### config.mk
export PLATFORM = ihp-sg13g2
export DESIGN_NAME = pipe_hazard_ctrl_flat
export DESIGN_NICKNAME = d
export VERILOG_FILES = /design/src/rtl/pipe_hazard_ctrl_if.sv /design/src/rtl/pipe_hazard_ctrl.sv /design/src/flat_wrapper.sv
export SDC_FILE = /design/constraint.sdc
export NUM_CORES = 1
export LEC_CHECK = 0
export ABC_AREA = 0
export BUFFER_PORTS_ARGS = -buffer_cell sg13g2_buf_2
export CORE_ASPECT_RATIO = 0.9
export CORE_MARGIN = 25
export CORE_UTILIZATION = 30
export CTS_CLUSTER_DIAMETER = 50
export DETAILED_ROUTE_END_ITERATION = 16
export REMOVE_ABC_BUFFERS = 1
export SYNTH_ARGS = -nofsm -noshare
export SYNTH_HDL_FRONTEND = slang
export SYNTH_SLANG_ARGS = --single-unit
### constraint.sdc
create_clock -name clk -period 1.45 [get_ports clk]
set_clock_uncertainty 0.2 [all_clocks]
set_input_delay 0.2175 -clock clk [delete_from_list [all_inputs] [get_ports clk]]
set_output_delay 0.2175 -clock clk [all_outputs]
set_load 0.005 [all_outputs]
### src/rtl/pipe_hazard_ctrl_if.sv
// Hazard-control bundle between the pipeline datapath and pipe_hazard_ctrl.
// master: datapath side (drives hazard inputs, receives enables/status).
// slave: controller side (reads hazard inputs, drives enables/status).
interface pipe_hazard_ctrl_if #(
   parameter int CNT_W = 16
);
   logic [4:0]       ifid_rs;
   logic [4:0]       ifid_rt;
   logic             ifid_uses_rt;
   logic             idex_mem_read;
   logic [4:0]       idex_rt;
   logic             branch_taken;
   logic             exmem_mem_req;
   logic             dmem_ready;
   logic             pc_write;
   logic             ifid_write;
   logic             ifid_flush;
   logic             idex_bubble;
   logic             pipe_en;
   logic             mem_error;
   logic [CNT_W-1:0] stall_cycles;
   logic [CNT_W-1:0] flush_count;

   modport master (
      output ifid_rs, ifid_rt, ifid_uses_rt,
      output idex_mem_read, idex_rt, branch_taken,
      output exmem_mem_req, dmem_ready,
      input  pc_write, ifid_write, ifid_flush,
      input  idex_bubble, pipe_en, mem_error,
      input  stall_cycles, flush_count
   );

   modport slave (
      input  ifid_rs, ifid_rt, ifid_uses_rt,
      input  idex_mem_read, idex_rt, branch_taken,
      input  exmem_mem_req, dmem_ready,
      output pc_write, ifid_write, ifid_flush,
      output idex_bubble, pipe_en, mem_error,
      output stall_cycles, flush_count
   );
endinterface

### src/rtl/pipe_hazard_ctrl.sv
// Hazard/stall sequencer: load-use bubbles, ID branch flushes, dmem waits.
// Ports: clk, rst (sync, active-high), hz (slave side of the hazard bundle).
module pipe_hazard_ctrl #(
   parameter int CNT_W       = 16,
   parameter int MEM_TIMEOUT = 64
) (
   input  logic              clk,
   input  logic              rst,
   pipe_hazard_ctrl_if.slave hz
);

   localparam int WC_W = $clog2(MEM_TIMEOUT + 1);
   localparam logic [WC_W-1:0] WC_MAX = WC_W'(MEM_TIMEOUT);

   typedef enum logic [1:0] {
      RUN,
      MEM_WAIT,
      ERROR
   } state_t;

   state_t           state;
   logic [WC_W-1:0]  wcnt;
   logic             err;
   logic [CNT_W-1:0] stall_cnt;
   logic [CNT_W-1:0] flush_cnt;

   logic lu;
   logic ms;
   logic hold;
   logic pc_w;
   logic ifid_w;
   logic flush;
   logic bubble;
   logic en;

   always_comb begin
      lu = hz.idex_mem_read & (hz.idex_rt != 5'd0) &
           ((hz.idex_rt == hz.ifid_rs) |
            (hz.ifid_uses_rt & (hz.idex_rt == hz.ifid_rt)));
      case (state)
         RUN:      ms = hz.exmem_mem_req & ~hz.dmem_ready;
         MEM_WAIT: ms = ~hz.dmem_ready;
         default:  ms = 1'b0;
      endcase
      // Reset, error and memory wait all freeze every stage.
      hold = rst | (state == ERROR) | ms;
   end

   always_comb begin
      pc_w   = 1'b0;
      ifid_w = 1'b0;
      flush  = 1'b0;
      bubble = 1'b0;
      en     = 1'b0;
      priority case (1'b1)
         hold: ;
         // A branch seen during a bubble is dropped; ID re-resolves it.
         lu: begin
            bubble = 1'b1;
            en     = 1'b1;
         end
         default: begin
            pc_w   = 1'b1;
            ifid_w = 1'b1;
            en     = 1'b1;
            flush  = hz.branch_taken;
         end
      endcase
   end

   always_ff @(posedge clk) begin
      if (rst) begin
         state     <= RUN;
         wcnt      <= '0;
         err       <= 1'b0;
         stall_cnt <= '0;
         flush_cnt <= '0;
      end else begin
         if (!pc_w && !(&stall_cnt))
            stall_cnt <= stall_cnt + 1'b1;
         if (flush && !(&flush_cnt))
            flush_cnt <= flush_cnt + 1'b1;
         case (state)
            RUN: begin
               if (ms) begin
                  state <= MEM_WAIT;
                  wcnt  <= WC_W'(1);
               end
            end
            MEM_WAIT: begin
               if (hz.dmem_ready) begin
                  state <= RUN;
                  wcnt  <= '0;
               end else if (wcnt == WC_MAX) begin
                  state <= ERROR;
                  err   <= 1'b1;
               end else begin
                  wcnt <= wcnt + 1'b1;
               end
            end
            default: ;
         endcase
      end
   end

   assign hz.pc_write     = pc_w;
   assign hz.ifid_write   = ifid_w;
   assign hz.ifid_flush   = flush;
   assign hz.idex_bubble  = bubble;
   assign hz.pipe_en      = en;
   assign hz.mem_error    = err;
   assign hz.stall_cycles = stall_cnt;
   assign hz.flush_count  = flush_cnt;

endmodule

### src/flat_wrapper.sv
// flat-port wrapper written by rule: the top's interface ports become plain ports
module pipe_hazard_ctrl_flat 
#(
   parameter int CNT_W       = 16,
   parameter int MEM_TIMEOUT = 64
)
  (clk, rst, hz_ifid_rs, hz_ifid_rt, hz_ifid_uses_rt, hz_idex_mem_read, hz_idex_rt, hz_branch_taken, hz_exmem_mem_req, hz_dmem_ready, hz_pc_write, hz_ifid_write, hz_ifid_flush, hz_idex_bubble, hz_pipe_en, hz_mem_error, hz_stall_cycles, hz_flush_count);
  pipe_hazard_ctrl_if #(.CNT_W(CNT_W)) hz_i ();
  input  logic clk;
  input  logic rst;
  input wire logic [$bits(hz_i.ifid_rs)-1:0] hz_ifid_rs;
  input wire logic [$bits(hz_i.ifid_rt)-1:0] hz_ifid_rt;
  input wire logic [$bits(hz_i.ifid_uses_rt)-1:0] hz_ifid_uses_rt;
  input wire logic [$bits(hz_i.idex_mem_read)-1:0] hz_idex_mem_read;
  input wire logic [$bits(hz_i.idex_rt)-1:0] hz_idex_rt;
  input wire logic [$bits(hz_i.branch_taken)-1:0] hz_branch_taken;
  input wire logic [$bits(hz_i.exmem_mem_req)-1:0] hz_exmem_mem_req;
  input wire logic [$bits(hz_i.dmem_ready)-1:0] hz_dmem_ready;
  output wire logic [$bits(hz_i.pc_write)-1:0] hz_pc_write;
  output wire logic [$bits(hz_i.ifid_write)-1:0] hz_ifid_write;
  output wire logic [$bits(hz_i.ifid_flush)-1:0] hz_ifid_flush;
  output wire logic [$bits(hz_i.idex_bubble)-1:0] hz_idex_bubble;
  output wire logic [$bits(hz_i.pipe_en)-1:0] hz_pipe_en;
  output wire logic [$bits(hz_i.mem_error)-1:0] hz_mem_error;
  output wire logic [$bits(hz_i.stall_cycles)-1:0] hz_stall_cycles;
  output wire logic [$bits(hz_i.flush_count)-1:0] hz_flush_count;
  assign hz_i.ifid_rs = hz_ifid_rs;
  assign hz_i.ifid_rt = hz_ifid_rt;
  assign hz_i.ifid_uses_rt = hz_ifid_uses_rt;
  assign hz_i.idex_mem_read = hz_idex_mem_read;
  assign hz_i.idex_rt = hz_idex_rt;
  assign hz_i.branch_taken = hz_branch_taken;
  assign hz_i.exmem_mem_req = hz_exmem_mem_req;
  assign hz_i.dmem_ready = hz_dmem_ready;
  assign hz_pc_write = hz_i.pc_write;
  assign hz_ifid_write = hz_i.ifid_write;
  assign hz_ifid_flush = hz_i.ifid_flush;
  assign hz_idex_bubble = hz_i.idex_bubble;
  assign hz_pipe_en = hz_i.pipe_en;
  assign hz_mem_error = hz_i.mem_error;
  assign hz_stall_cycles = hz_i.stall_cycles;
  assign hz_flush_count = hz_i.flush_count;
  pipe_hazard_ctrl #(.CNT_W(CNT_W), .MEM_TIMEOUT(MEM_TIMEOUT)) u_core (.clk(clk), .rst(rst), .hz(hz_i));
endmodule
### ihp-sg13g2_excerpts/config.mk
# From ihp-sg13g2/config.mk (excerpt)
# The design's config.mk overrides what is set with ?=.
export DONT_USE_CELLS += \
sg13g2_lgcp_1 \
sg13g2_sighold \
sg13g2_slgcp_1 \
sg13g2_dfrbp_2
export IO_PLACER_V ?= Metal2
export IO_PLACER_H ?= Metal3
export CORE_MARGIN ?= 17.5
export PLACE_DENSITY ?= 0.65
export MIN_ROUTING_LAYER    ?= Metal2
export MAX_ROUTING_LAYER    ?= Metal5
### ihp-sg13g2_excerpts/tech.lef
# From ihp-sg13g2/lef/sg13g2_tech.lef (excerpt)
LAYER Metal1
  TYPE ROUTING ;
  DIRECTION HORIZONTAL ;
  PITCH 0.42 ;
  WIDTH 0.16 ;
END Metal1
LAYER Metal2
  TYPE ROUTING ;
  DIRECTION VERTICAL ;
  PITCH 0.48 ;
  WIDTH 0.20 ;
END Metal2
LAYER Metal3
  TYPE ROUTING ;
  DIRECTION HORIZONTAL ;
  PITCH 0.42 ;
  WIDTH 0.20 ;
END Metal3
LAYER Metal4
  TYPE ROUTING ;
  DIRECTION VERTICAL ;
  PITCH 0.48 ;
  WIDTH 0.20 ;
END Metal4
LAYER Metal5
  TYPE ROUTING ;
  DIRECTION HORIZONTAL ;
  PITCH 0.42 ;
  WIDTH 0.20 ;
END Metal5
# From ihp-sg13g2/lef/sg13g2_stdcell.lef (excerpt)
SITE CoreSite
  CLASS CORE ;
  SIZE 0.48 BY 3.78 ;
END CoreSite
### ihp-sg13g2_excerpts/setRC.tcl
# From ihp-sg13g2/setRC.tcl (excerpt)
# kohm/um and pF/um, for estimates until the routed wires are extracted.
set_layer_rc -layer Metal2 -resistance 2.53519E-03 -capacitance 1.69121E-04
set_layer_rc -layer Metal3 -resistance 1.54329E-03 -capacitance 1.82832E-04
set_layer_rc -layer Metal4 -resistance 6.31424E-04 -capacitance 1.66454E-04
set_layer_rc -layer Metal5 -resistance 6.84051E-04 -capacitance 8.57431E-05
set_wire_rc -signal -resistance 2.07259E-03 -capacitance 1.73072E-04
set_wire_rc -clock -resistance 2.48603E-03 -capacitance 1.44812E-04
### ihp-sg13g2_excerpts/cells.lib
/* Excerpt of the cell library that the flow read, with its values unchanged. Cells: for some kinds
   of gate, the type with the most total area after synthesis of run 1. Some cells of the worst
   setup path after layout of run 1 are included. Some of that path's arcs have their delay table,
   in full. Everything else is left out. */
/* ihp-sg13g2/lib/sg13g2_stdcell_typ_1p20V_25C.lib */
library (sg13g2_stdcell_typ_1p20V_25C) {
  delay_model : table_lookup;
  capacitive_load_unit (1,pf);
  leakage_power_unit : "1pW";
  time_unit : "1ns";
  voltage_unit : "1V";
  nom_temperature : 25;
  nom_voltage : 1.2;
  operating_conditions (sg13g2_stdcell_typ_1p20V_25C) {
    process : 1;
    temperature : 25;
    voltage : 1.2;
  }
  lu_table_template (TIMING_DELAY_7x7ds1) {
    variable_1 : input_net_transition;
    variable_2 : total_output_net_capacitance;
  }
  cell (sg13g2_a21oi_1) {
    area : 9.072;
    cell_leakage_power : 114.477;
    pin (Y) {
      direction : "output";
      function : "!((A1*A2)+B1)";
    }
    pin (A1) {
      direction : "input";
      capacitance : 0.00301392;
      rise_capacitance : 0.00298592;
      fall_capacitance : 0.00304192;
    }
    pin (A2) {
      direction : "input";
      capacitance : 0.00304949;
      rise_capacitance : 0.00309582;
      fall_capacitance : 0.00300316;
    }
    pin (B1) {
      direction : "input";
      capacitance : 0.00287829;
      rise_capacitance : 0.0029488;
      fall_capacitance : 0.00280779;
    }
  }
  cell (sg13g2_buf_8) {
    area : 23.5872;
    pin (X) {
      direction : "output";
      function : "A";
      timing () {
        related_pin : "A";
        timing_sense : positive_unate;
        timing_type : combinational;
        cell_fall (TIMING_DELAY_7x7ds1) {
          index_1 ("0.0186, 0.0966, 0.174, 0.3294, 0.6408, 1.263, 2.5074");
          index_2 ("0.001, 0.1872, 0.312, 0.5184, 0.864, 1.44, 2.4");
          values ( \
            "0.0630408, 0.128584, 0.164302, 0.222447, 0.319423, 0.480942, 0.749679", \
            "0.100198, 0.166951, 0.202729, 0.260967, 0.357986, 0.519298, 0.787991", \
            "0.124937, 0.193854, 0.229647, 0.287936, 0.384826, 0.546217, 0.814808", \
            "0.160674, 0.234479, 0.270332, 0.328381, 0.425315, 0.58644, 0.855168", \
            "0.209615, 0.292884, 0.329405, 0.386781, 0.483137, 0.643491, 0.912004", \
            "0.270826, 0.368124, 0.405768, 0.465241, 0.5607, 0.720198, 0.98756", \
            "0.347584, 0.465706, 0.509064, 0.569767, 0.666411, 0.82741, 1.09411" \
          );
        }
      }
    }
    pin (A) {
      direction : "input";
      capacitance : 0.00856578;
      rise_capacitance : 0.00870885;
      fall_capacitance : 0.00842272;
    }
  }
  cell (sg13g2_dfrbpq_1) {
    area : 48.9888;
    cell_leakage_power : 510.516;
    pin (Q) {
      direction : "output";
      function : "IQ";
    }
    pin (CLK) {
      direction : "input";
      capacitance : 0.00276968;
      rise_capacitance : 0.00296935;
      fall_capacitance : 0.00253673;
    }
    pin (D) {
      direction : "input";
      capacitance : 0.00141962;
      rise_capacitance : 0.00140953;
      fall_capacitance : 0.00142972;
    }
    pin (RESET_B) {
      direction : "input";
      capacitance : 0.00508666;
      rise_capacitance : 0.00509659;
      fall_capacitance : 0.00507838;
    }
    ff (IQ,IQN) {
      clear : "RESET_B'";
      clocked_on : "CLK";
      next_state : "D";
    }
  }
  cell (sg13g2_nand3_1) {
    area : 9.072;
    cell_leakage_power : 87.1848;
    pin (Y) {
      direction : "output";
      function : "!(A*B*C)";
    }
    pin (A) {
      direction : "input";
      capacitance : 0.00287977;
      rise_capacitance : 0.00291574;
      fall_capacitance : 0.0028438;
    }
    pin (B) {
      direction : "input";
      capacitance : 0.00300949;
      rise_capacitance : 0.00311491;
      fall_capacitance : 0.00290407;
    }
    pin (C) {
      direction : "input";
      capacitance : 0.00297917;
      rise_capacitance : 0.00310025;
      fall_capacitance : 0.00285809;
    }
  }
  cell (sg13g2_nor2_1) {
    area : 7.2576;
    cell_leakage_power : 82.9235;
    pin (Y) {
      direction : "output";
      function : "!(A+B)";
    }
    pin (A) {
      direction : "input";
      capacitance : 0.00304068;
      rise_capacitance : 0.00301218;
      fall_capacitance : 0.00306918;
    }
    pin (B) {
      direction : "input";
      capacitance : 0.00291906;
      rise_capacitance : 0.00299277;
      fall_capacitance : 0.00284534;
    }
  }
  cell (sg13g2_or2_1) {
    area : 9.072;
    pin (X) {
      direction : "output";
      function : "(A+B)";
      timing () {
        related_pin : "B";
        timing_sense : positive_unate;
        timing_type : combinational;
        cell_fall (TIMING_DELAY_7x7ds1) {
          index_1 ("0.0186, 0.0966, 0.174, 0.3294, 0.6408, 1.263, 2.5074");
          index_2 ("0.001, 0.0234, 0.039, 0.0648, 0.108, 0.18, 0.3");
          values ( \
            "0.0860163, 0.150795, 0.186651, 0.244755, 0.340859, 0.500857, 0.767174", \
            "0.117977, 0.183621, 0.219802, 0.277703, 0.373874, 0.533891, 0.800031", \
            "0.140645, 0.207804, 0.244218, 0.302437, 0.398807, 0.558768, 0.825166", \
            "0.173712, 0.24389, 0.280525, 0.338969, 0.435678, 0.595908, 0.862273", \
            "0.219241, 0.296161, 0.333912, 0.39195, 0.488291, 0.648049, 0.914875", \
            "0.278542, 0.368128, 0.406942, 0.465618, 0.561354, 0.720658, 0.987016", \
            "0.355177, 0.464747, 0.507278, 0.568846, 0.667107, 0.827075, 1.09223" \
          );
        }
      }
    }
    pin (A) {
      direction : "input";
      capacitance : 0.00246875;
      rise_capacitance : 0.0024593;
      fall_capacitance : 0.00247819;
    }
    pin (B) {
      direction : "input";
      capacitance : 0.00229712;
      rise_capacitance : 0.00234896;
      fall_capacitance : 0.00224527;
    }
  }
  cell (sg13g2_xor2_1) {
    area : 14.5152;
    cell_leakage_power : 184.817;
    pin (X) {
      direction : "output";
      function : "(A^B)";
    }
    pin (A) {
      direction : "input";
      capacitance : 0.00574527;
      rise_capacitance : 0.00581365;
      fall_capacitance : 0.00567688;
    }
    pin (B) {
      direction : "input";
      capacitance : 0.00513561;
      rise_capacitance : 0.00521677;
      fall_capacitance : 0.00505445;
    }
  }
}
* Use of the excerpt's cells after synthesis of run 1 *
cells by type
  library cell                   number  area (um^2)
  dfrbpq_1                       42      2057.5
  a21oi_1                        23      208.7
  xor2_1                         14      203.2
  nor2_1                         26      188.7
  nand3_1                        20      181.4
  buf_8                          1       23.6
  or2_1                          2       18.1
  types not in the excerpt (24)  159     1627.4
  all cells                      287     4508.7

* Cell delays on the worst setup path of the routed design of run 1 *
Extracted parasitics: loads include the wires, and delays are computed at the effective capacitance, not at the whole load.

launch
  path kind = flip-flop to output port
  launch clock arrival = 0.2302 ns

arc by arc
  library cell  arc       transitions   wire delay to the input (ns)  slew at the input (ns)  output load (pF)  arc delay (ns)
  dfrbpq_1      CLK -> Q  rise -> fall  0.0000                        0.0459                  0.0108            0.1913
  or2_1         B -> X    fall -> fall  0.0001                        0.0415                  0.0038            0.1036
  a221oi_1      B1 -> Y   fall -> rise  0.0000                        0.0301                  0.0094            0.1752
  o21ai_1       B1 -> Y   rise -> fall  0.0002                        0.1800                  0.0087            0.1105
  buf_8         A -> X    fall -> fall  0.0000                        0.0861                  0.0238            0.1032
  buf_16        A -> X    fall -> fall  0.0004                        0.0263                  0.0328            0.0723
  inv_8         A -> Y    fall -> rise  0.0007                        0.0222                  0.0129            0.0214
  and2_1        B -> X    rise -> rise  0.0002                        0.0149                  0.0032            0.0762
  buf_2         A -> X    rise -> rise  0.0000                        0.0296                  0.0101            0.0752

at the end point
  arrival = 1.1610 ns
  required time = 1.0325 ns
  path slack = -0.1285 ns

==> impl_results.md, run 1 <==
* Placed Cells at roughly 440
* Sequential fraction of the synthesis area at a little under half
* Largest net degree at the start of global routing at 9
* Number of max-cap violations at 0
* Total Metal3 wirelength after detailed routing at slightly below 4000 µm
* Worst Max-Slew Pin Slew at 0.192 ns
* Syn Inst Count at about 290
* Drt first-iter violations at just under 90
* Count of port buffers added during placement at 59
* Diodes inserted at 0
* R2r endpoint: u_core.hz.flush_count[3]$_SDFFE_PP0P_
* Pins over their fanout limit at 0
* Overflow left after global routing at 0
* Total routed wire length on the Metal2 layer at 6170 µm
* Worst-path maximum fanout at 3
* Worst slack, placed at -0.178 ns
* RSZ-0062 raised after global routing: yes
* Worst Hold Depth at 2
* Total power divided by cell area at approximately 370 nW/µm²
* Max Transition Viols Final at 0
* Crit path buf inv count at 4
* Total clock sinks at 42
* Required time of the critical path at slightly above 1 ns
* Routed via count divided by cell count at around 5.2
* DIE AREA at roughly 30000 µm²
* Initial Utilization at a little under a third
* Warning count from the yosys run at 1
* Count of distinct cell types in the synthesized netlist at 31
* Number of iterations in the first detailed-routing pass at 4
* Number of placed I/O pins at 60
* Launching element of the worst setup path: u_core.state[0]$_SDFFE_PP0P_
* DIE WIDTH at 179 µm
* Critical Path Sink Type: output pin
* Most instantiated flip-flop cell in the synthesis netlist: dfrbpq_1
* Placement Cell Area at just under 6000 µm²
* Worst skew pair latency at 0.23 ns
* Ratio of cells with drive above 1 in the final layout at 24.1%
* Violations in the final reports: setup timing
* Hold Path End: u_core.hz.mem_error$_SDFFE_PP0P_
* Vias at 2430
* TritonCTS buffer count at 9
* Number of standard cells in the final layout excluding fillers at 464
* Relative area change from synthesis to final layout at 39.4%
* Routability Congestion at ~0.48
* Post-Syn Area at around 4500 µm²
* Global routing usage summed across all routing layers at 4.63%
* Final critical-path setup slack at -0.128 ns
* Fmax at 634 MHz
* Peak supply drop at between 4 and 5 mV
* Hold path startpoint: u_core.hz.mem_error$_SDFFE_PP0P_
* Final setup fails at 28
* Global-route wire length before repair at roughly 16000 µm
* Flop-to-flop setup slack at -0.12 ns
* H-tree level count at 3
* Number of global-route vias before repair at 2513
* Placeable core region at 14600 µm²
* Standard-cell rows at 30
* Fillcell total at 904
* Post-Route WL at 10100 µm
* Worst path max stage delay at approximately 0.19 ns
* Summed area of non-filler cells in the final layout at 6290 µm²
* Biggest area contributors in the synthesized netlist: dfrbpq_1 46%, a21oi_1 4.6%, xor2_1 4.5%, nor2_1 4.2%, nand3_1 4.0%
* Mean cell area of the mapped netlist at approximately 16 µm²
* Final total negative setup slack at -1.89 ns
* Kind of cell with the highest combined delay on the critical path: compound AO/OA/AOI/OAI gates
* Outcome: complete, but fails checks
* Final count of hold timing violations at 0
* Logic depth of the worst register-to-register path at 10
* Max layer used: Metal4
* Worst min path class: reg2reg
* Core utilization of the finished layout at 43.1%
* Post-layout nets at between 400 and 500
* Start of the worst register-to-register path: u_core.state[0]$_SDFFE_PP0P_
* Leading cell type in the layout, fill and taps excluded: buf_2
* CTS clock-pin slew for the worst setup and hold paths at about 0.050 ns
* Part of the cycle the worst path needs at 109%
* Die height at between 150 and 200 µm
* # Taps at 0
* Top library cells by usage in the layout, fill and taps aside: 69 x buf_2, 57 x buf_1, 42 x tiehi, 39 x dfrbpq_1, 26 x nor2_1
* CP Launch Type: register
* Metal4 Wirelength at 95 µm
* Leakage power at 549 nW
* DRT antenna net count at 0
* Initial antenna violation count at 0
* Buffers from clock root to sink, at most at 2
* Remaining DRCs at 0
* Detail Placement HPWL at 7980 µm
* Portion of synthesized cell area occupied by the leading cell type at between 40 and 50%
* Synthesized flop and latch total at 42
* Clock tree from TritonCTS: built
* Time the final worst path needs with I/O delays and setup at 1.58 ns
* Crit-path slowest cell: dfrbpq_1
* Type of the worst setup path: reg2out
* Library cell with the largest summed area after synthesis: dfrbpq_1
* Arrival time of the worst setup path at 1.16 ns
* Cell Chain, Critical Path: or2_1 > a221oi_1 > o21ai_1 > buf_8 > buf_16 > inv_8 > and2_1 > buf_2
* Root buf cell: buf_4
* Slew headroom at around 92%
* Post-detailed-route wirelength per cell at 21.8 µm
## logic make-up (layout without fill, tap and decap cells)
logic type / Yosys count / after routing / synth area share [%]
AOI/OAI and AO/OA: 56 / 56 / 12.5
xor gates and xnor gates: 16 / 16 / 5.15
buffers and inverters: 33 / 169 / 5.43
DFF: 42 / 42 / 45.6
muxes: 8 / 8 / 3.22
other: 1 / 42 / 0.161
and+or+nand+nor: 131 / 131 / 27.9
## synthesized netlist by cell type (3+ instances only)
cell / instances
and2_1: 5
a21oi_1: 23
nor4_1: 4
and4_1: 3
nor3_1: 14
nand2b_1: 3
buf_1: 8
nand4_1: 14
or3_1: 11
nor2_1: 26
nand3_1: 20
a21o_1: 9
nor2b_1: 12
a22oi_1: 3
mux2_1: 8
and3_1: 4
nand2_1: 9
a221oi_1: 3
buf_2: 4
xor2_1: 14
inv_1: 18
o21ai_1: 18
dfrbpq_1: 42
## worst max-delay path by stage
stage | end | slack (ns) | cells past startpoint
detailed placement | u_core.hz.stall_cycles[12]$_SDFFE_PP0P_ | -0.18 | 9
CTS | hz_ifid_flush | -0.17 | 8
global route | hz_ifid_flush | -0.25 | 8
floorplan | u_core.hz.stall_cycles[6]$_SDFFE_PP0P_ | -0.96 | 6
finish | hz_ifid_flush | -0.13 | 8
global placement | hz_ifid_flush | -0.15 | 10
## metal layers
metal,global-route usage [%],up-vias
Metal3,6.87,23
Metal1,-,1360
Metal5,0,-
Metal4,0.0295,0
Metal2,12.1,1047
## sequential cells by signal, summed over array words and instances (netlist names)
signal / cells
u_core.hz.flush_count: 16
u_core.hz.stall_cycles: 16
u_core.wcnt: 7
u_core.state: 2
u_core.hz.mem_error: 1
## final cells by class
class	instances	area (µm²)	share of cell area, %
inverter	18	111	1.76
timing repair buffer	136	1320	21.0
tie	42	305	4.85
sequential	42	2060	32.8
multi-input combinational	211	2330	37.0
clock inverter	6	32.7	0.519
clock buffer	9	131	2.08
## worst min-delay path, cell delays in order (launching register included)
cell	delay, ns
dfrbpq_1	0.18
inv_1	0.03
a21oi_1	0.05
## per-stage QoR
step	power, mW	hold WS [ns]
floorplan	1.69	0.0702
global placement	1.80	0.0784
detailed placement	1.81	0.0863
CTS	2.34	0.0982
global route	2.44	0.123
finish	2.35	0.0945
## power by group
group          switching (mW)  internal (mW)  total (mW)
combinational           0.121          0.126       0.247
sequential            0.00661           1.58        1.59
clock                   0.271          0.240       0.512
## timing repair
action | in CTS | in global routing
setup buffers | 6 | 7
setup endpoints to repair | 7 | 39
gates resized for setup | 13 | 26
cloned | 0 | 0
pin swaps | 6 | 19
hold buffers | 0 | 0
(Power assumes the default switching activity.)
==> run 2, diff against run 1 <==
--- a/config.mk
+++ b/config.mk
@@ -12,6 +12,7 @@
 export CORE_UTILIZATION = 30
 export CTS_CLUSTER_DIAMETER = 50
 export DETAILED_ROUTE_END_ITERATION = 16
+export RECOVER_POWER = 50
 export REMOVE_ABC_BUFFERS = 1
 export SYNTH_ARGS = -nofsm -noshare
 export SYNTH_HDL_FRONTEND = slang
==> constraint.sdc (replaced) <==
create_clock -name clk -period 1.39 [get_ports clk]
set_clock_uncertainty 0.2 [all_clocks]
set_input_delay 0.2085 -clock clk [delete_from_list [all_inputs] [get_ports clk]]
set_output_delay 0.2085 -clock clk [all_outputs]
set_load 0.005 [all_outputs]
==> run 2 against run 1 <==
  * The run still ends with setup timing unresolved
  * Sequential power rose by 4%
  * Total power is 4.5% higher
  * Highest routed layer unchanged
  * Core utilization rose by 0.29 points
  * Count of clock-buffer cells in the layout is the same
  * Critical path depth up 2
  * Global-route usage grew 0.11 points
==> impl_results.md, run 2 (same netlist as run 1, synthesis figures left out) <==
* Die height at roughly 170 µm
* Relative area change from synthesis to final layout at 40.4%
* Initial antenna violation count at 0
* DRT antenna net count at 0
* Worst path max stage delay at roughly 0.17 ns
* Outcome: complete, but fails checks
* Routed via count divided by cell count at 5.21
* Pins over their fanout limit at 0
* Final count of hold timing violations at 0
* Slew headroom at between 90% and 100%
* Final setup fails at 30
* Remaining DRCs at 0
* Post-route worst hold slack at around 0.091 ns
* Final Power at between 2 and 2.5 mW
* Worst min path class: reg2reg
* DIE WIDTH at approximately 180 µm
* Metal4 track demand over resource in global routing at 0%
* Flop-to-flop setup slack at -0.21 ns
* Max Transition Viols Final at 0
* Start of the worst register-to-register path: u_core.state[0]$_SDFFE_PP0P_
* Worst slack, placed at -0.239 ns
* Crit path buf inv count at 5
* # Taps at 0
* Arrival time of the worst setup path at ~1.2 ns
* Detail Placement HPWL at about 8200 µm
* Number of hold buffers added after CTS at 0
* Number of placed I/O pins at 60
* Core utilization of the finished layout at between 40% and 50%
* Hold path startpoint: u_core.hz.mem_error$_SDFFE_PP0P_
* Logic depth of the worst register-to-register path at 10
* Critical Path Sink Type: output pin
* Most Used Layer, Global Route: Metal2
* Vias at roughly 2500
* Critical path destination: hz_ifid_flush
* Clock tree from TritonCTS: built
* Post-layout nets at between 400 and 500
* Buffers from clock root to sink, at most at 2
* Standard-cell rows at 30
* Count of port buffers added during placement at slightly below 60
* Fmax at 623 MHz
* Largest net degree at the start of global routing at 9
* Worst skew pair latency at around 0.23 ns
* Total power divided by cell area at slightly below 400 nW/µm²
* Placeable core region at approximately 15000 µm²
* RSZ-0062 raised after global routing: yes
* TritonCTS buffer count at 9
* H-tree level count at 3
* Post-detailed-route wirelength per cell at roughly 22 µm
* Type of the worst setup path: in2out
* Placement Cell Area at slightly below 6000 µm²
* Metal3 routing resource usage after global routing at 6.75%
* Worst-path maximum fanout at 3
* Number of iterations in the first detailed-routing pass at 4
* Total clock sinks at 42
* Cell seen most often among critical-path stages: buf_2
* Ratio of cells with drive above 1 in the final layout at roughly 19%
* Number of max-cap violations at 0
* Leakage power at 536 nW
* Routability Congestion at between 0.4 and 0.5
* Root buf cell: buf_4
* Number of global-route vias before repair at around 2500
* Diodes inserted at 0
* DIE AREA at ~30000 µm²
* Initial Utilization at between 30% and 40%
* Crit-path slowest cell: o21ai_1
* Global routing usage summed across all routing layers at around 4.7%
* Summed area of non-filler cells in the final layout at 6330 µm²
* Violations in the final reports: setup timing
* Post-Route WL at roughly 10000 µm
* Required time of the critical path at about 1 ns
* Leading cell type in the layout, fill and taps excluded: buf_1
* Peak supply drop at 5.19 mV
* Top library cells by usage in the layout, fill and taps aside: 88 x buf_1, 48 x buf_2, 42 x tiehi, 41 x dfrbpq_1, 25 x nor2_1
* Instance count on the critical path at 10
* Kind of cell with the highest combined delay on the critical path: buffers and inverters
* CTS clock-pin slew for the worst setup and hold paths at approximately 0.040 ns
* R2r endpoint: u_core.hz.flush_count[3]$_SDFFE_PP0P_
* Drt first-iter violations at 70
* Part of the cycle the worst path needs at 115%
* Cell Chain, Critical Path: buf_2 > xor2_1 > nor4_2 > a22oi_1 > o21ai_1 > buf_8 > buf_16 > inv_8 > and2_1 > buf_2
* Global-route wire length before repair at ~16000 µm
* CP Launch Type: primary input
* Overflow left after global routing at 0
* Final critical-path setup slack at -0.214 ns
* Metal2 usage at roughly an eighth
* Launching element of the worst setup path: hz_idex_rt[4]
* Worst Max-Slew Pin Slew at 0.207 ns
* Time the final worst path needs with I/O delays and setup at approximately 1.6 ns
## run 2: cell count changes in the layout (fill, tap and decap cells not counted), moves of 2 or more
| cell | delta |
|---|---|
| dfrbpq_2 | -2 |
| buf_4 | +2 |
| buf_1 | +31 |
| buf_2 | -21 |
| buf_8 | -2 |
| dfrbpq_1 | +2 |
## run 2: tightest hold or removal path, cell delays in order, from the launching register on
cell and delay [ns]:
dfrbpq_1 0.18, inv_1 0.03, a21oi_1 0.05
## run 2: how the worst min path moves through the flow
stage,end,slack (ns),depth (start not counted)
CTS,u_core.wcnt[0]$_SDFFE_PP0P_,0.08,5
global placement,u_core.hz.mem_error$_SDFFE_PP0P_,0.08,2
finish,u_core.hz.mem_error$_SDFFE_PP0P_,0.09,2
detailed placement,u_core.hz.mem_error$_SDFFE_PP0P_,0.09,2
global route,u_core.wcnt[0]$_SDFFE_PP0P_,0.09,5
floorplan,u_core.hz.flush_count[0]$_SDFFE_PP0P_,0.06,1
## run 2: report_power, final
| group | switching, mW | internal [mW] |
|---|---|---|
| combinational | 0.128 | 0.130 |
| clock | 0.288 | 0.251 |
| sequential | 0.00547 | 1.65 |
| total | 0.422 | 2.03 |
## run 2: per-stage QoR
step / std cells / TNS, ns
6_report: 475 / -5.09
5_1_grt: 475 / -7.40
4_1_cts: 472 / -4.28
3_5_place_dp: 450 / -6.46
3_3_place_gp: 450 / -4.70
2_1_floorplan: 313 / -24.41
## run 2: cell type report
class,count,area [µm²]
clock buffers,9,131
clock inverters,6,32.7
fillers,952,8260
inverters,18,111
multi-input cells,211,2310
flip-flops and latches,42,2060
tie cells,42,305
repair buffers,147,1380
## run 2: what timing repair did
item | CTS | global route
pin swaps | 7 | 13
setup endpoints to repair | 26 | 38
endpoints found under the hold margin | 0 | 0
setup buffers | 8 | 6
resized for setup | 18 | 24
## run 2: per-layer routing
metal / up-vias / wire length, µm
Metal3: 34 / 3930
Metal2: 1055 / 6300
Metal1: 1384 / -
Metal5: - / 0
Metal4: 0 / 99
==> run 3, diff against run 2 <==
--- a/config.mk
+++ b/config.mk
@@ -8,7 +8,7 @@
 export ABC_AREA = 0
 export BUFFER_PORTS_ARGS = -buffer_cell sg13g2_buf_2
 export CORE_ASPECT_RATIO = 0.9
-export CORE_MARGIN = 25
+export CORE_MARGIN = 24
 export CORE_UTILIZATION = 30
 export CTS_CLUSTER_DIAMETER = 50
 export DETAILED_ROUTE_END_ITERATION = 16
==> run 3 against run 2 <==
  * The run still ends with setup timing unresolved
  * Sequential cell count unchanged
  * Sequential power about the same
  * Largest power group unchanged
  * Sequential share of layout area decreased by 0.17 points
  * Combinational power about the same
  * Highest routed layer unchanged
  * First-iteration DRC count grew 90%
  * Cell count unchanged
  * Worst setup slack gained 0.017 ns
  * Cell area is 0.52% higher
  * Global-route usage increased by 0.20 points
  * Core utilization rose by 0.062 points
  * Count of clock-buffer cells in the layout stayed put
  * Via count increased by 1.9%
==> impl_results.md, run 3 (same netlist as run 1, synthesis figures left out) <==
* Outcome: complete, but fails checks
* Violations in the final reports: setup timing
* Hold path startpoint: rst
* Part of the cycle the worst path needs at 114%
* Fmax at 630 MHz
* Placeable core region at between 10000 and 15000 µm²
* Leakage power at 546 nW
* Number of iterations in the first detailed-routing pass at 4
* Initial antenna violation count at 0
* Number of global-route vias before repair at ~2600
* Worst-path maximum fanout at 8
* Overflow left after global routing at 0
* Total Metal3 wirelength after detailed routing at about 4100 µm
* Total clock sinks at 42
* Slew headroom at 86.9%
* Post-layout nets at 493
* Diodes inserted at 0
* Worst min path class: in2reg
* CTS clock-pin slew for the worst setup and hold paths at ~0.04 ns
* Number of placed I/O pins at 60
* Worst Max-Slew Pin Slew at around 0.33 ns
* Total routed wire length on the Metal2 layer at 6210 µm
* Number of standard cells in the final layout excluding fillers at approximately 480
* Routability Congestion at 0.495
* Global routing usage summed across all routing layers at 4.93%
* Pins over their fanout limit at 0
* Max Transition Viols Final at 0
* Largest net degree at the start of global routing at 9
* Relative area change from synthesis to final layout at 41.1%
* Placed Cells at around 450
* Final critical-path setup slack at -0.197 ns
* Ratio of cells with drive above 1 in the final layout at about a fifth
* Detail Placement HPWL at around 8200 µm
* Arrival time of the worst setup path at roughly 1.5 ns
* Final Power at 2.45 mW
* RSZ-0062 raised after global routing: yes
* Count of port buffers added during placement at slightly below 60
* Vias at about 2500
* Standard-cell rows at 30
* Start of the worst register-to-register path: u_core.state[0]$_SDFFE_PP0P_
* Number of max-cap violations at 0
* Drt first-iter violations at about 130
* Remaining DRCs at 0
* Critical Path Sink Type: register
* Worst skew pair latency at around 0.23 ns
* Top library cells by usage in the layout, fill and taps aside: 89 x buf_1, 46 x buf_2, 42 x tiehi, 41 x dfrbpq_1, 26 x nor2_1
* Final count of hold timing violations at 0
* Root buf cell: buf_4
* TritonCTS buffer count at 9
* Die height at 164 µm
* Core utilization of the finished layout at between 40% and 50%
* Routed via count divided by cell count at about 5.3
* Type of the worst setup path: in2reg
* Global-route wire length before repair at 16200 µm
* Total power divided by cell area at between 300 and 400 nW/µm²
* H-tree level count at 3
* Required time of the critical path at about 1.3 ns
* DRT antenna net count at 0
* Launching element of the worst setup path: hz_idex_rt[4]
* Initial Utilization at roughly 31%
* Clock tree from TritonCTS: built
* Time the final worst path needs with I/O delays and setup at between 1.5 and 2 ns
* DIE WIDTH at ~180 µm
* Metal4 Wirelength at ~110 µm
* Buffers from clock root to sink, at most at 2
* Post-Route WL at roughly 10000 µm
* # Taps at 0
* Peak supply drop at 10.4 mV
* DIE AREA at slightly below 30000 µm²
* Post-detailed-route wirelength per cell at 21.9 µm
* Leading cell type in the layout, fill and taps excluded: buf_1
* Number of hold buffers added after CTS at 0
* CP Launch Type: primary input
* Final setup fails at 28
## run 3: worst max-delay path: stages
cell and delay, ns:
buf_2 0.08, xor2_1 0.11, nor4_2 0.14, a22oi_1 0.10, o21ai_1 0.15, buf_8 0.12, buf_2 0.09, buf_16 0.08
buf_8 0.07, nand4_1 0.12, a221oi_1 0.19
## run 3: power breakdown
group | internal [mW] | switching (mW)
sequential | 1.65 | 0.00593
combinational | 0.133 | 0.128
clock | 0.251 | 0.284
## run 3: path summary, 6_finish.rpt
| check | to | slack (ns) | depth (start not counted) |
|---|---|---|---|
| worst min register to register | u_core.hz.mem_error$_SDFFE_PP0P_ | 0.09 | 2 |
| worst max register to register | u_core.hz.flush_count[10]$_SDFFE_PP0P_ | -0.15 | 10 |
| worst min-delay path | u_core.hz.stall_cycles[10]$_SDFFE_PP0P_ | 0.08 | 3 |
| worst max-delay path | u_core.hz.stall_cycles[7]$_SDFFE_PP0P_ | -0.20 | 11 |
## run 3: layout make-up
| cell class | instances | area (µm²) |
|---|---|---|
| Multi-Input combinational cell | 211 | 2330 |
| Inverter | 18 | 103 |
| Fill cell | 913 | 8280 |
| Clock inverter | 6 | 32.7 |
| Clock buffer | 9 | 131 |
| Tie cell | 42 | 305 |
| Timing Repair Buffer | 147 | 1400 |
| Sequential cell | 42 | 2060 |
## run 3: stage by stage
step	hold WS [ns]	setup TNS, ns	worst slack [ns]	cell area, µm²
after floorplan	0.0612	-24.41	-1.01	4660
after CTS	0.0832	-2.77	-0.192	6180
after global placement	0.0844	-6.21	-0.250	5870
after global routing	0.0823	-6.88	-0.304	6360
final	0.0816	-2.92	-0.197	6360
after detailed placement	0.0905	-6.61	-0.269	5870
## run 3: routing by layer
layer / vias up / global-route usage, % / part of all wire [%]
Metal3: 32 / 7.25 / 39
Metal2: 1104 / 13.2 / 60
Metal4: 0 / 0 / 1.0
Metal5: - / 0 / 0
Metal1: 1383 / - / -
## run 3: what timing repair did
item,in CTS,in global routing
pin swaps,6,24
endpoints found under the setup margin,24,42
resized for setup,16,24
setup buffers,4,5
